The PDK used here is IHP SG13G2 with a modified .lib file: the timing, capacitance and power values were changed, while the .lef, .gds and wire RC files are unchanged. All results below are for the modified .lib, and differ from what the original PDK gives.

## config.mk

```make
export PLATFORM = ihp-sg13g2
export DESIGN_NAME = fp_cc_tracker
export DESIGN_NICKNAME = d
export VERILOG_FILES = /design/src/rtl/fp_cc_tracker.sv
export SDC_FILE = /design/constraint.sdc
export NUM_CORES = 1
export LEC_CHECK = 0
export ABC_AREA = 1
export BUFFER_PORTS_ARGS = -buffer_cell sg13g2_buf_2
export CAP_MARGIN = 25
export CELL_PAD_IN_SITES_DETAIL_PLACEMENT = 0
export CELL_PAD_IN_SITES_GLOBAL_PLACEMENT = 1
export CORE_ASPECT_RATIO = 0.6
export CORE_MARGIN = 25
export CORE_UTILIZATION = 33
export DETAILED_ROUTE_END_ITERATION = 7
export GPL_TIMING_DRIVEN = 1
export LIB_FILES = /design/modified/sg13g2_stdcell_typ_1p20V_25C.lib
export PLACE_DENSITY_LB_ADDON = 0.1
export RECOVER_POWER = 25
export SYNTH_ARGS = -nofsm -noshare
export SYNTH_HDL_FRONTEND = slang
export SYNTH_SLANG_ARGS = --single-unit
export TNS_END_PERCENT = 30
```

## constraint.sdc

```tcl
create_clock -name clk -period 1.3 [get_ports clk]
set_input_delay 0.13 -clock clk [delete_from_list [all_inputs] [get_ports clk]]
set_output_delay 0.13 -clock clk [all_outputs]
set_load 0.005 [all_outputs]
```

## src/rtl/fp_cc_tracker.sv

```systemverilog
// FP condition-code tracker: follows in-flight compares, writes results
// into the cc register and serves hazard-checked FCC reads. Optional: FP_CC_BYPASS_EN.
module fp_cc_tracker #(
    parameter int D   = 4,
    parameter int NCC = 8
) (
    input  logic           clk,
    input  logic           reset,
    input  logic           cmp_start,
    input  logic [2:0]     cmp_cc,
    input  logic           cmp_y,
    input  logic           flush,
    input  logic           rd_req,
    input  logic [2:0]     rd_cc,
    output logic           rd_ack,
    output logic           rd_val,
    output logic [NCC-1:0] fcc,
    output logic           busy
);

    localparam int PW = $clog2(D + 1);

    logic [D-1:0]    vld;
    logic [2:0]      pcc [D];
    logic [PW-1:0]   pend [NCC];
    logic            start_ok;
    logic            done;
    logic [2:0]      done_cc;
    logic [NCC-1:0]  fcc_nx;
    logic            svc;

    assign start_ok = cmp_start & ~flush;
    assign done     = vld[D-1] & ~flush;
    assign done_cc  = pcc[D-1];
    assign busy     = |vld;

    // Next cc register value including this cycle's completing write
    always_comb begin
        fcc_nx = fcc;
        if (done)
            fcc_nx[done_cc] = cmp_y;
    end

    // Read is serviceable when no write to that cc is still in flight
    always_comb begin
        svc = (pend[rd_cc] == '0);
`ifdef FP_CC_BYPASS_EN
        if (pend[rd_cc] == PW'(1) && done && done_cc == rd_cc)
            svc = 1'b1;
`else
`endif
    end

    // Tracking pipe of {valid, cc}; last stage is the completing stage
    always_ff @(posedge clk) begin
        if (reset || flush) begin
            vld <= '0;
            for (int i = 0; i < D; i++)
                pcc[i] <= '0;
        end else begin
            vld[0] <= start_ok;
            pcc[0] <= cmp_cc;
            for (int i = 1; i < D; i++) begin
                vld[i] <= vld[i-1];
                pcc[i] <= pcc[i-1];
            end
        end
    end

    // Per-cc pending counters: +1 on accepted start, -1 on completion
    always_ff @(posedge clk) begin
        for (int c = 0; c < NCC; c++) begin
            if (reset || flush) begin
                pend[c] <= '0;
            end else begin
                if (start_ok && cmp_cc == 3'(c) && !(done && done_cc == 3'(c)))
                    pend[c] <= pend[c] + PW'(1);
                else if (done && done_cc == 3'(c) && !(start_ok && cmp_cc == 3'(c)))
                    pend[c] <= pend[c] - PW'(1);
            end
        end
    end

    // A completion must always have a matching pending count
    always_ff @(posedge clk) begin
        if (!reset && done)
            assert (pend[done_cc] != '0);
    end

    // Architectural cc register update
    always_ff @(posedge clk) begin
        if (reset)
            fcc <= '0;
        else
            fcc <= fcc_nx;
    end

    // Registered read response, one ack per serviceable request cycle
    always_ff @(posedge clk) begin
        if (reset) begin
            rd_ack <= 1'b0;
            rd_val <= 1'b0;
        end else begin
            rd_ack <= rd_req & svc;
            rd_val <= (rd_req & svc) ? fcc_nx[rd_cc] : 1'b0;
        end
    end

endmodule

```

## ihp-sg13g2_excerpts/config.mk

```make
# Some lines of ihp-sg13g2/config.mk
# The design's config.mk overrides what is set with ?=.
export DONT_USE_CELLS += \
sg13g2_lgcp_1 \
sg13g2_sighold \
sg13g2_slgcp_1 \
sg13g2_dfrbp_2
export MIN_ROUTING_LAYER    ?= Metal2
export MAX_ROUTING_LAYER    ?= Metal5
```

## ihp-sg13g2_excerpts/tech.lef

```lef
# Some lines of ihp-sg13g2/lef/sg13g2_tech.lef
LAYER Metal2
  TYPE ROUTING ;
  DIRECTION VERTICAL ;
  PITCH 0.48 ;
  WIDTH 0.20 ;
END Metal2
LAYER Metal3
  TYPE ROUTING ;
  DIRECTION HORIZONTAL ;
  PITCH 0.42 ;
  WIDTH 0.20 ;
END Metal3
LAYER Metal4
  TYPE ROUTING ;
  DIRECTION VERTICAL ;
  PITCH 0.48 ;
  WIDTH 0.20 ;
END Metal4
LAYER Metal5
  TYPE ROUTING ;
  DIRECTION HORIZONTAL ;
  PITCH 0.42 ;
  WIDTH 0.20 ;
END Metal5
# Some lines of ihp-sg13g2/lef/sg13g2_stdcell.lef
SITE CoreSite
  CLASS CORE ;
  SIZE 0.48 BY 3.78 ;
END CoreSite
```

## ihp-sg13g2_excerpts/setRC.tcl

```tcl
# Some lines of ihp-sg13g2/setRC.tcl
# kohm/um and pF/um, for estimates until the routed wires are extracted.
set_layer_rc -layer Metal2 -resistance 2.53519E-03 -capacitance 1.69121E-04
set_layer_rc -layer Metal3 -resistance 1.54329E-03 -capacitance 1.82832E-04
set_layer_rc -layer Metal4 -resistance 6.31424E-04 -capacitance 1.66454E-04
set_layer_rc -layer Metal5 -resistance 6.84051E-04 -capacitance 8.57431E-05
set_wire_rc -signal -resistance 2.07259E-03 -capacitance 1.73072E-04
set_wire_rc -clock -resistance 2.48603E-03 -capacitance 1.44812E-04
```

## ihp-sg13g2_excerpts/modified/cells.lib

```liberty
/* Modified .lib (not the original IHP SG13G2 values) */
/* Excerpt of the modified library that the flow read. It holds, for a selection of cell families,
   the type with the most total area after synthesis. It also covers part of the worst setup path
   after layout. Some of that path's arcs have their delay table, with only the index points near
   the path's slews and loads. The other tables are samples, cut to their first index points. Other
   cells, attributes and tables are omitted. */
/* /design/modified/sg13g2_stdcell_typ_1p20V_25C.lib (modified) */
library (sg13g2_stdcell_typ_1p20V_25C) {
  delay_model : table_lookup;
  capacitive_load_unit (1,pf);
  leakage_power_unit : "1pW";
  time_unit : "1ns";
  voltage_unit : "1V";
  input_threshold_pct_fall : 50;
  input_threshold_pct_rise : 50;
  nom_voltage : 1.2;
  output_threshold_pct_fall : 50;
  output_threshold_pct_rise : 50;
  slew_lower_threshold_pct_fall : 20;
  slew_lower_threshold_pct_rise : 20;
  slew_upper_threshold_pct_fall : 80;
  slew_upper_threshold_pct_rise : 80;
  power_lut_template (POWER_7x7ds1) {
    variable_1 : input_transition_time;
    variable_2 : total_output_net_capacitance;
  }
  lu_table_template (TIMING_DELAY_7x7ds1) {
    variable_1 : input_net_transition;
    variable_2 : total_output_net_capacitance;
  }
  power_lut_template (passive_POWER_7x1ds1) {
    variable_1 : input_transition_time;
  }
  cell (sg13g2_a22oi_1) {
    area : 10.8486;
    cell_leakage_power : 108.315;
    pin (Y) {
      direction : "output";
      function : "!((A1*A2)+(B1*B2))";
      timing () {
        related_pin : "A1";
        timing_sense : negative_unate;
        timing_type : combinational;
        cell_rise (TIMING_DELAY_7x7ds1) {
          index_1 ("0.0186, 0.0966, 0.174");
          index_2 ("0.001, 0.0234, 0.039");
          values ( \
            "0.0670534, 0.230082, 0.341919", \
            "0.101715, 0.271381, 0.383681", \
            "0.122327, 0.305758, 0.419062" \
          );
        }
      }
    }
    pin (A1) {
      direction : "input";
      capacitance : 0.00322775;
    }
    pin (A2) {
      direction : "input";
      capacitance : 0.00321952;
    }
    pin (B1) {
      direction : "input";
      capacitance : 0.00315938;
    }
    pin (B2) {
      direction : "input";
      capacitance : 0.00313601;
    }
  }
  cell (sg13g2_and3_1) {
    area : 12.7008;
    cell_leakage_power : 184.794;
    pin (X) {
      direction : "output";
      function : "(A*B*C)";
      timing () {
        related_pin : "A";
        timing_sense : positive_unate;
        timing_type : combinational;
        cell_rise (TIMING_DELAY_7x7ds1) {
          index_1 ("0.0186, 0.0966, 0.174");
          index_2 ("0.001, 0.0234");
          values ( \
            "0.11777, 0.216815", \
            "0.159427, 0.259142", \
            "0.189752, 0.291478" \
          );
        }
      }
    }
    pin (A) {
      direction : "input";
      capacitance : 0.00243429;
    }
    pin (B) {
      direction : "input";
      capacitance : 0.00241383;
    }
    pin (C) {
      direction : "input";
      capacitance : 0.00242158;
    }
  }
  cell (sg13g2_buf_2) {
    area : 9.072;
    pin (X) {
      direction : "output";
      function : "A";
      timing () {
        related_pin : "A";
        timing_sense : positive_unate;
        timing_type : combinational;
        cell_rise (TIMING_DELAY_7x7ds1) {
          index_1 ("0.0186, 0.0966, 0.174");
          index_2 ("0.001, 0.0468");
          values ( \
            "0.0756922, 0.170373", \
            "0.126236, 0.222376", \
            "0.15894, 0.257079" \
          );
        }
      }
    }
    pin (A) {
      direction : "input";
      capacitance : 0.00267165;
    }
  }
  cell (sg13g2_buf_4) {
    area : 14.5152;
    cell_leakage_power : 199.039;
    pin (X) {
      direction : "output";
      function : "A";
    }
    pin (A) {
      direction : "input";
      capacitance : 0.00377619;
    }
  }
  cell (sg13g2_dfrbpq_1) {
    area : 48.9888;
    cell_leakage_power : 433.939;
    pin (Q) {
      direction : "output";
      function : "IQ";
    }
    pin (CLK) {
      direction : "input";
      capacitance : 0.00249271;
      internal_power () {
        rise_power (passive_POWER_7x1ds1) {
          index_1 ("0.0186, 0.0966");
          values ( \
            "0.0156865, 0.0151379" \
          );
        }
      }
    }
    pin (D) {
      direction : "input";
      capacitance : 0.00127766;
    }
    pin (RESET_B) {
      direction : "input";
      capacitance : 0.00457799;
    }
    ff (IQ,IQN) {
      clear : "RESET_B'";
      clocked_on : "CLK";
      next_state : "D";
    }
  }
  cell (sg13g2_dfrbpq_2) {
    area : 50.8032;
    pin (Q) {
      direction : "output";
      function : "IQ";
      timing () {
        related_pin : "CLK";
        timing_sense : non_unate;
        timing_type : rising_edge;
        cell_rise (TIMING_DELAY_7x7ds1) {
          index_1 ("0.0186, 0.0966");
          index_2 ("0.001, 0.0468");
          values ( \
            "0.180877, 0.258385", \
            "0.22143, 0.298928" \
          );
        }
      }
    }
    pin (CLK) {
      direction : "input";
      capacitance : 0.00250115;
    }
    pin (D) {
      direction : "input";
      capacitance : 0.00128095;
    }
    pin (RESET_B) {
      direction : "input";
      capacitance : 0.00461765;
    }
    ff (IQ,IQN) {
      clear : "RESET_B'";
      clocked_on : "CLK";
      next_state : "D";
    }
  }
  cell (sg13g2_inv_1) {
    area : 5.4432;
    cell_leakage_power : 48.5125;
    pin (Y) {
      direction : "output";
      function : "!(A)";
      timing () {
        related_pin : "A";
        timing_sense : negative_unate;
        timing_type : combinational;
        cell_rise (TIMING_DELAY_7x7ds1) {
          index_1 ("0.0186, 0.0966");
          index_2 ("0.001, 0.0234");
          values ( \
            "0.0195365, 0.0806521", \
            "0.0378417, 0.12101" \
          );
        }
      }
    }
    pin (A) {
      direction : "input";
      capacitance : 0.00235131;
    }
  }
  cell (sg13g2_mux2_1) {
    area : 18.144;
    cell_leakage_power : 160.12;
    pin (X) {
      direction : "output";
      function : "(!S*A0)+(S*A1)";
      timing () {
        related_pin : "A0";
        timing_sense : positive_unate;
        timing_type : combinational;
        cell_rise (TIMING_DELAY_7x7ds1) {
          index_1 ("0.0186, 0.0966");
          index_2 ("0.001, 0.0234, 0.039");
          values ( \
            "0.0777625, 0.147273, 0.190965", \
            "0.112718, 0.182556, 0.226343" \
          );
        }
      }
    }
    pin (A0) {
      direction : "input";
      capacitance : 0.00305861;
    }
    pin (A1) {
      direction : "input";
      capacitance : 0.00317307;
    }
    pin (S) {
      direction : "input";
      capacitance : 0.00555534;
    }
  }
  cell (sg13g2_nand2_1) {
    area : 7.2576;
    cell_leakage_power : 75.5584;
    pin (Y) {
      direction : "output";
      function : "!(A*B)";
      internal_power () {
        related_pin : "B";
        rise_power (POWER_7x7ds1) {
          index_1 ("0.0186, 0.0966, 0.174");
          index_2 ("0.001, 0.0234");
          values ( \
            "0.00222505, 0.00239335", \
            "0.00205104, 0.00223807", \
            "0.00218375, 0.00216773" \
          );
        }
      }
    }
    pin (A) {
      direction : "input";
      capacitance : 0.00213559;
    }
    pin (B) {
      direction : "input";
      capacitance : 0.00220381;
    }
  }
  cell (sg13g2_nand3_1) {
    area : 9.072;
    pin (Y) {
      direction : "output";
      function : "!(A*B*C)";
      timing () {
        related_pin : "C";
        timing_sense : negative_unate;
        timing_type : combinational;
        cell_fall (TIMING_DELAY_7x7ds1) {
          index_1 ("0.0186, 0.0966");
          index_2 ("0.001, 0.0234");
          values ( \
            "0.07944, 0.267593", \
            "0.115221, 0.311031" \
          );
        }
      }
    }
    pin (A) {
      direction : "input";
      capacitance : 0.00213103;
    }
    pin (B) {
      direction : "input";
      capacitance : 0.00222702;
    }
    pin (C) {
      direction : "input";
      capacitance : 0.00220459;
    }
  }
  cell (sg13g2_nor2_1) {
    area : 7.2576;
    cell_leakage_power : 78.7773;
    pin (Y) {
      direction : "output";
      function : "!(A+B)";
    }
    pin (A) {
      direction : "input";
      capacitance : 0.00228051;
    }
    pin (B) {
      direction : "input";
      capacitance : 0.00218929;
    }
  }
  cell (sg13g2_nor2_2) {
    area : 10.8864;
    pin (Y) {
      direction : "output";
      function : "!(A+B)";
      timing () {
        related_pin : "B";
        timing_sense : negative_unate;
        timing_type : combinational;
        cell_fall (TIMING_DELAY_7x7ds1) {
          index_1 ("0.0186, 0.0966, 0.174");
          index_2 ("0.001, 0.0234");
          values ( \
            "0.0244988, 0.0590369", \
            "0.0479053, 0.107942", \
            "0.0602414, 0.139951" \
          );
        }
      }
    }
    pin (A) {
      direction : "input";
      capacitance : 0.00435249;
    }
    pin (B) {
      direction : "input";
      capacitance : 0.00420324;
    }
  }
  cell (sg13g2_o21ai_1) {
    area : 9.072;
    cell_leakage_power : 139.304;
    pin (Y) {
      direction : "output";
      function : "!((A1+A2)*B1)";
      timing () {
        related_pin : "A2";
        timing_sense : negative_unate;
        timing_type : combinational;
        cell_rise (TIMING_DELAY_7x7ds1) {
          index_1 ("0.0186, 0.0966");
          index_2 ("0.001, 0.0234, 0.039");
          values ( \
            "0.0526354, 0.194728, 0.291362", \
            "0.0791077, 0.226793, 0.323744" \
          );
        }
      }
      internal_power () {
        related_pin : "B1";
        rise_power (POWER_7x7ds1) {
          index_1 ("0.0186, 0.0966");
          index_2 ("0.001, 0.0234, 0.039");
          values ( \
            "0.0021922, 0.00285698, 0.00284711", \
            "0.00199367, 0.00255146, 0.0026019" \
          );
        }
      }
    }
    pin (A1) {
      direction : "input";
      capacitance : 0.00333783;
    }
    pin (A2) {
      direction : "input";
      capacitance : 0.00330719;
    }
    pin (B1) {
      direction : "input";
      capacitance : 0.00317753;
    }
  }
  cell (sg13g2_tiehi) {
    area : 7.2576;
    cell_leakage_power : 59.2274;
    pin (L_HI) {
      direction : "output";
      function : "1";
    }
  }
  cell (sg13g2_xnor2_1) {
    area : 14.5152;
    cell_leakage_power : 247.354;
    pin (Y) {
      direction : "output";
      function : "!(A^B)";
      timing () {
        related_pin : "A";
        timing_sense : non_unate;
        timing_type : combinational;
        cell_rise (TIMING_DELAY_7x7ds1) {
          index_1 ("0.0186, 0.0966");
          index_2 ("0.001, 0.0234, 0.039");
          values ( \
            "0.0516763, 0.177094, 0.26253", \
            "0.0778409, 0.207654, 0.293435" \
          );
        }
      }
    }
    pin (A) {
      direction : "input";
      capacitance : 0.00511583;
    }
    pin (B) {
      direction : "input";
      capacitance : 0.00463036;
    }
  }
}
```

# results with the modified .lib
# The excerpt's cells in the synthesized netlist
# synth_cell_usage
lib_cell,n,area_um2
dfrbpq_1,50,2449.4
nand2_1,50,362.9
o21ai_1,34,308.4
nor2_1,36,261.3
inv_1,43,234.1
xnor2_1,14,203.2
nand3_1,16,145.2
a22oi_1,7,75.9
nor2_2,3,32.7
buf_4,2,29.0
mux2_1,1,18.1
and3_1,1,12.7
tiehi,1,7.3
other types (15),80,836.4
total,338,4976.6

# Slew, load and delay along the final worst setup path
# Loads are pin plus wire capacitance. Wire resistance can move a delay away from a plain table lookup.
# layout_launch
path_type,register to register
launch_clk_at_ns,0.2522
# layout_arcs
lib_cell,pins,edges,wire_delay_in_ns,in_slew_ns,load_cap_pF,cell_delay_ns,out_arrival_ns
dfrbpq_2,CLK -> Q,rise -> rise,0.0000,0.0398,0.0147,0.2150,0.4672
nand3_1,C -> Y,rise -> fall,0.0002,0.0464,0.0042,0.1192,0.5866
buf_4,A -> X,fall -> fall,0.0000,0.0851,0.0229,0.1481,0.7346
nor3_2,A -> Y,fall -> rise,0.0002,0.0448,0.0112,0.1534,0.8883
buf_2,A -> X,rise -> rise,0.0001,0.1308,0.0129,0.1658,1.0543
nor2b_2,B_N -> Y,rise -> rise,0.0001,0.0552,0.0073,0.1425,1.1969
nor3_1,C -> Y,rise -> fall,0.0000,0.0752,0.0037,0.0607,1.2576
o21ai_1,A2 -> Y,fall -> rise,0.0000,0.0468,0.0062,0.0956,1.3533
nor2_2,B -> Y,rise -> fall,0.0001,0.0876,0.0083,0.0637,1.4170
nor2_2,A -> Y,fall -> rise,0.0001,0.0449,0.0051,0.0742,1.4914
# layout_capture
arrival_ns,1.4914
required_ns,1.4211
slack_ns,-0.0703

# results with the modified .lib
==> impl_metrics.csv <==
group,metric,value,unit
final_layout,utilization,44.6,%
final_layout,final_cell_mix,"59 x buf_1, 50 x tiehi, 48 x dfrbpq_1",
placed_design,place_inst,461,
placed_design,hpwlAfterDp,7.94,mm
global_routing,grt_start_max_net_pins,9,
timing,setup_viol,5,
power,powerDensity,763,nW/um^2
floorplan,die_y,145,um
global_routing,grt_overflow_total,0,
power,total_leakage_power,511,nW
cts,cts_buffer_depth,2,
critical_path,path_cells,"nand3_1, buf_4, nor3_2, buf_2, nor2b_2, nor3_1, o21ai_1, nor2_2, nor2_2",
timing,holdWs,0.152,ns
timing,fmax,730,MHz
critical_path,crit_fanout,3,
cts,cts.reportedPaths.clkPinSlew,0.04,ns
power,design_power_total,4.87,mW
synth,synth_area_leaders,"dfrbpq_1 49%, nand2_1 7.3%, o21ai_1 6.2%, nor2_1 5.3%, inv_1 4.7%",
final_layout,drive_above_1_share,19.5,%
placed_design,placed_cell_area,5940,um^2
routing,drt-total-wl,9.60,mm
routing,routed-via-count,2383,
critical_path,r2r-start,"pcc[0][9]",
timing,worst_slew_pin_slew,0.261,ns
floorplan,fp.coreArea,14300,um^2
final_layout,fin_area,6380,um^2
floorplan,die_area,30300,um^2
timing,drv_fanout,0,
floorplan,die_w,209,um
outcome,violations,"negative setup slack",
routing,ant_nets,0,
timing,slew_viol_final,0,
global_routing,grt_use_total,4.42,%
outcome,outcome,"finished, violations left",
final_layout,syn_to_final_growth,28.3,%
synth,ys.flop_type,"dfrbpq_1",
critical_path,start_kind,"register",
critical_path,crit_slowest_cell,"dfrbpq_2",
final_layout,final_common_cell,"buf_1",
synth,yosysUniqueCellTypes,28,
cts,h-tree-depth,3,
routing,routedWlPerCell,19.9,um
critical_path,worstSetupPathType,"reg2reg",
synth,yosysWarnings,1,
floorplan,start_util,34.7,%
cts,cts_hold_buf,0,
critical_path,r2r-end,"rd_val",
critical_path,reg2regPathDepth,9,
synth,synth_area,4980,um^2
synth,seq_area_frac_synth,49.2,%
cts,clock_latency,0.26,ns
min_path,hold_class,"in2reg",
routing,viasPerCell,4.94,
critical_path,end_kind,"register",
timing,hold_violations,0,
job,maxCapViolations,0,
critical_path,critPathArrivalTime,1.49,ns
floorplan,taps,0,
synth,synth_top_area_cell,"dfrbpq_1",
routing,drtIter0Drc,75,
synth,ys_ff_latch,50,
synth,yosys.area.top_type_share,49.2,%
final_layout,final_cells,482,
critical_path,worstPathRequired,1.42,ns
final_layout,diodes,0,
cts,root_buffer,"buf_8",
critical_path,path_common_cell,"nor2_2",
critical_path,crit_start,"pcc[0][9]",
critical_path,worstSetupEndpoint,"rd_val",
timing,fin_crit_sh,105,%
cts,cts_made_buffers,9,
synth,synth_area_per_cell,14.7,um^2
timing,setup_slack,-0.0703,ns
timing,slew_headroom,89.6,%
global_routing,antenna_found_initial,0,
routing,drc_errors,0,
floorplan,rows,24,
critical_path,ff2ff_setup_slack,-0.07,ns
timing,rsz0062_at_grt,"true",
routing,drtPass1Iterations,4,
timing,skew,0.00487,ns
critical_path,cpPeakStageDelay,0.21,ns
floorplan,io_pins,23,
timing,fin_crit,1.37,ns
cts,cts_tree,"built",
global_routing,grt_pass1_wl,15.2,mm
cts,cts_sinks,50,
global_routing,grt_pass1_vias,2585,
placed_design,port_buffers,22,
synth,synthCells,338,
final_layout,layout.nets,490,
power,ir_drop,15.7,mV
placed_design,gp_congestion,0.452,
synth_stat cells, types with 2 or more instances:
library cell and count:
a22oi_1 7, inv_1 43, xor2_1 4, xnor2_1 14, a21oi_1 8, nand2_2 2
nor2_1 36, nor2_2 3, o21ai_1 34, buf_4 2, nand3_1 16, nor3_1 14
inv_2 2, nor4_1 3, nand2_1 50, buf_1 2, dfrbpq_1 50, nor3_2 10
nand2b_1 7, a21o_1 2, nor2b_1 22
worst min path at each step:
stage                      to  depth (start not counted)      start  slack, ns
floorplan              vld[0]                          1      flush       0.20
global placement    pcc[0][8]                          1  pcc[0][5]       0.28
detailed placement  pcc[0][7]                          1  pcc[0][4]       0.28
CTS                 pcc[0][2]                          4  cmp_cc[2]       0.14
global route        pcc[0][2]                          4  cmp_cc[2]       0.15
finish              pcc[0][2]                          4  cmp_cc[2]       0.15
worst max-delay path: cells and delay by family (launching register included):
family                 cells  cell delay (ns)
and+or+nand+nor            6             0.60
buffers and inverters      2             0.32
DFF                        1             0.21
AOI/OAI and AO/OA          1             0.10
stage by stage:
step | setup slack, ns | setup TNS [ns]
after floorplan | 0.165 | 0
after global placement | -0.249 | -2.93
after detailed placement | -0.179 | -3.92
after CTS | -0.0834 | -0.329
after global routing | -0.193 | -2.78
final | -0.0703 | -0.145
metal layers:
layer   up-vias  wire length, um  global-route usage [%]
Metal3       18             4900                    8.51
Metal5        -                0                       0
Metal4        0               62                       0
Metal2     1003             4640                    9.21
Metal1     1362                -                       -
sequential cells by signal, summed over array words and instances (netlist names):
register / flops
pend: 24
fcc: 8
vld: 4
rd_ack: 1
pcc: 12
rd_val: 1
where the power goes:
group	internal (mW)	switching, mW	total (mW)
clock	0.926	0.384	1.31
combinational	0.199	0.198	0.397
sequential	3.13	0.0361	3.16
logic make-up (layout without fill, tap and decap cells):
family	Yosys count	in the layout	synth area share, %
flops	50	50	49.2
compound gates	51	51	9.69
other cells	1	50	0.146
xor+xnor	18	18	5.25
buf+inv	50	145	6.09
mux	1	1	0.365
simple gates	167	167	29.2
final cells by class:
| type | instances | area, um^2 |
|---|---|---|
| fill | 926 | 7940 |
| sequential | 50 | 2450 |
| multi-input combinational | 237 | 2320 |
| timing repair buffer | 84 | 706 |
| tie | 50 | 363 |
| inverter | 46 | 272 |
| clock buffer | 15 | 267 |
what timing repair did:
action,in CTS,in global routing
gates resized for setup,16,23
setup buffers,4,2
pin swaps,9,8
setup endpoints to repair,19,28
No activity file was read; power rests on OpenSTA's default activity.
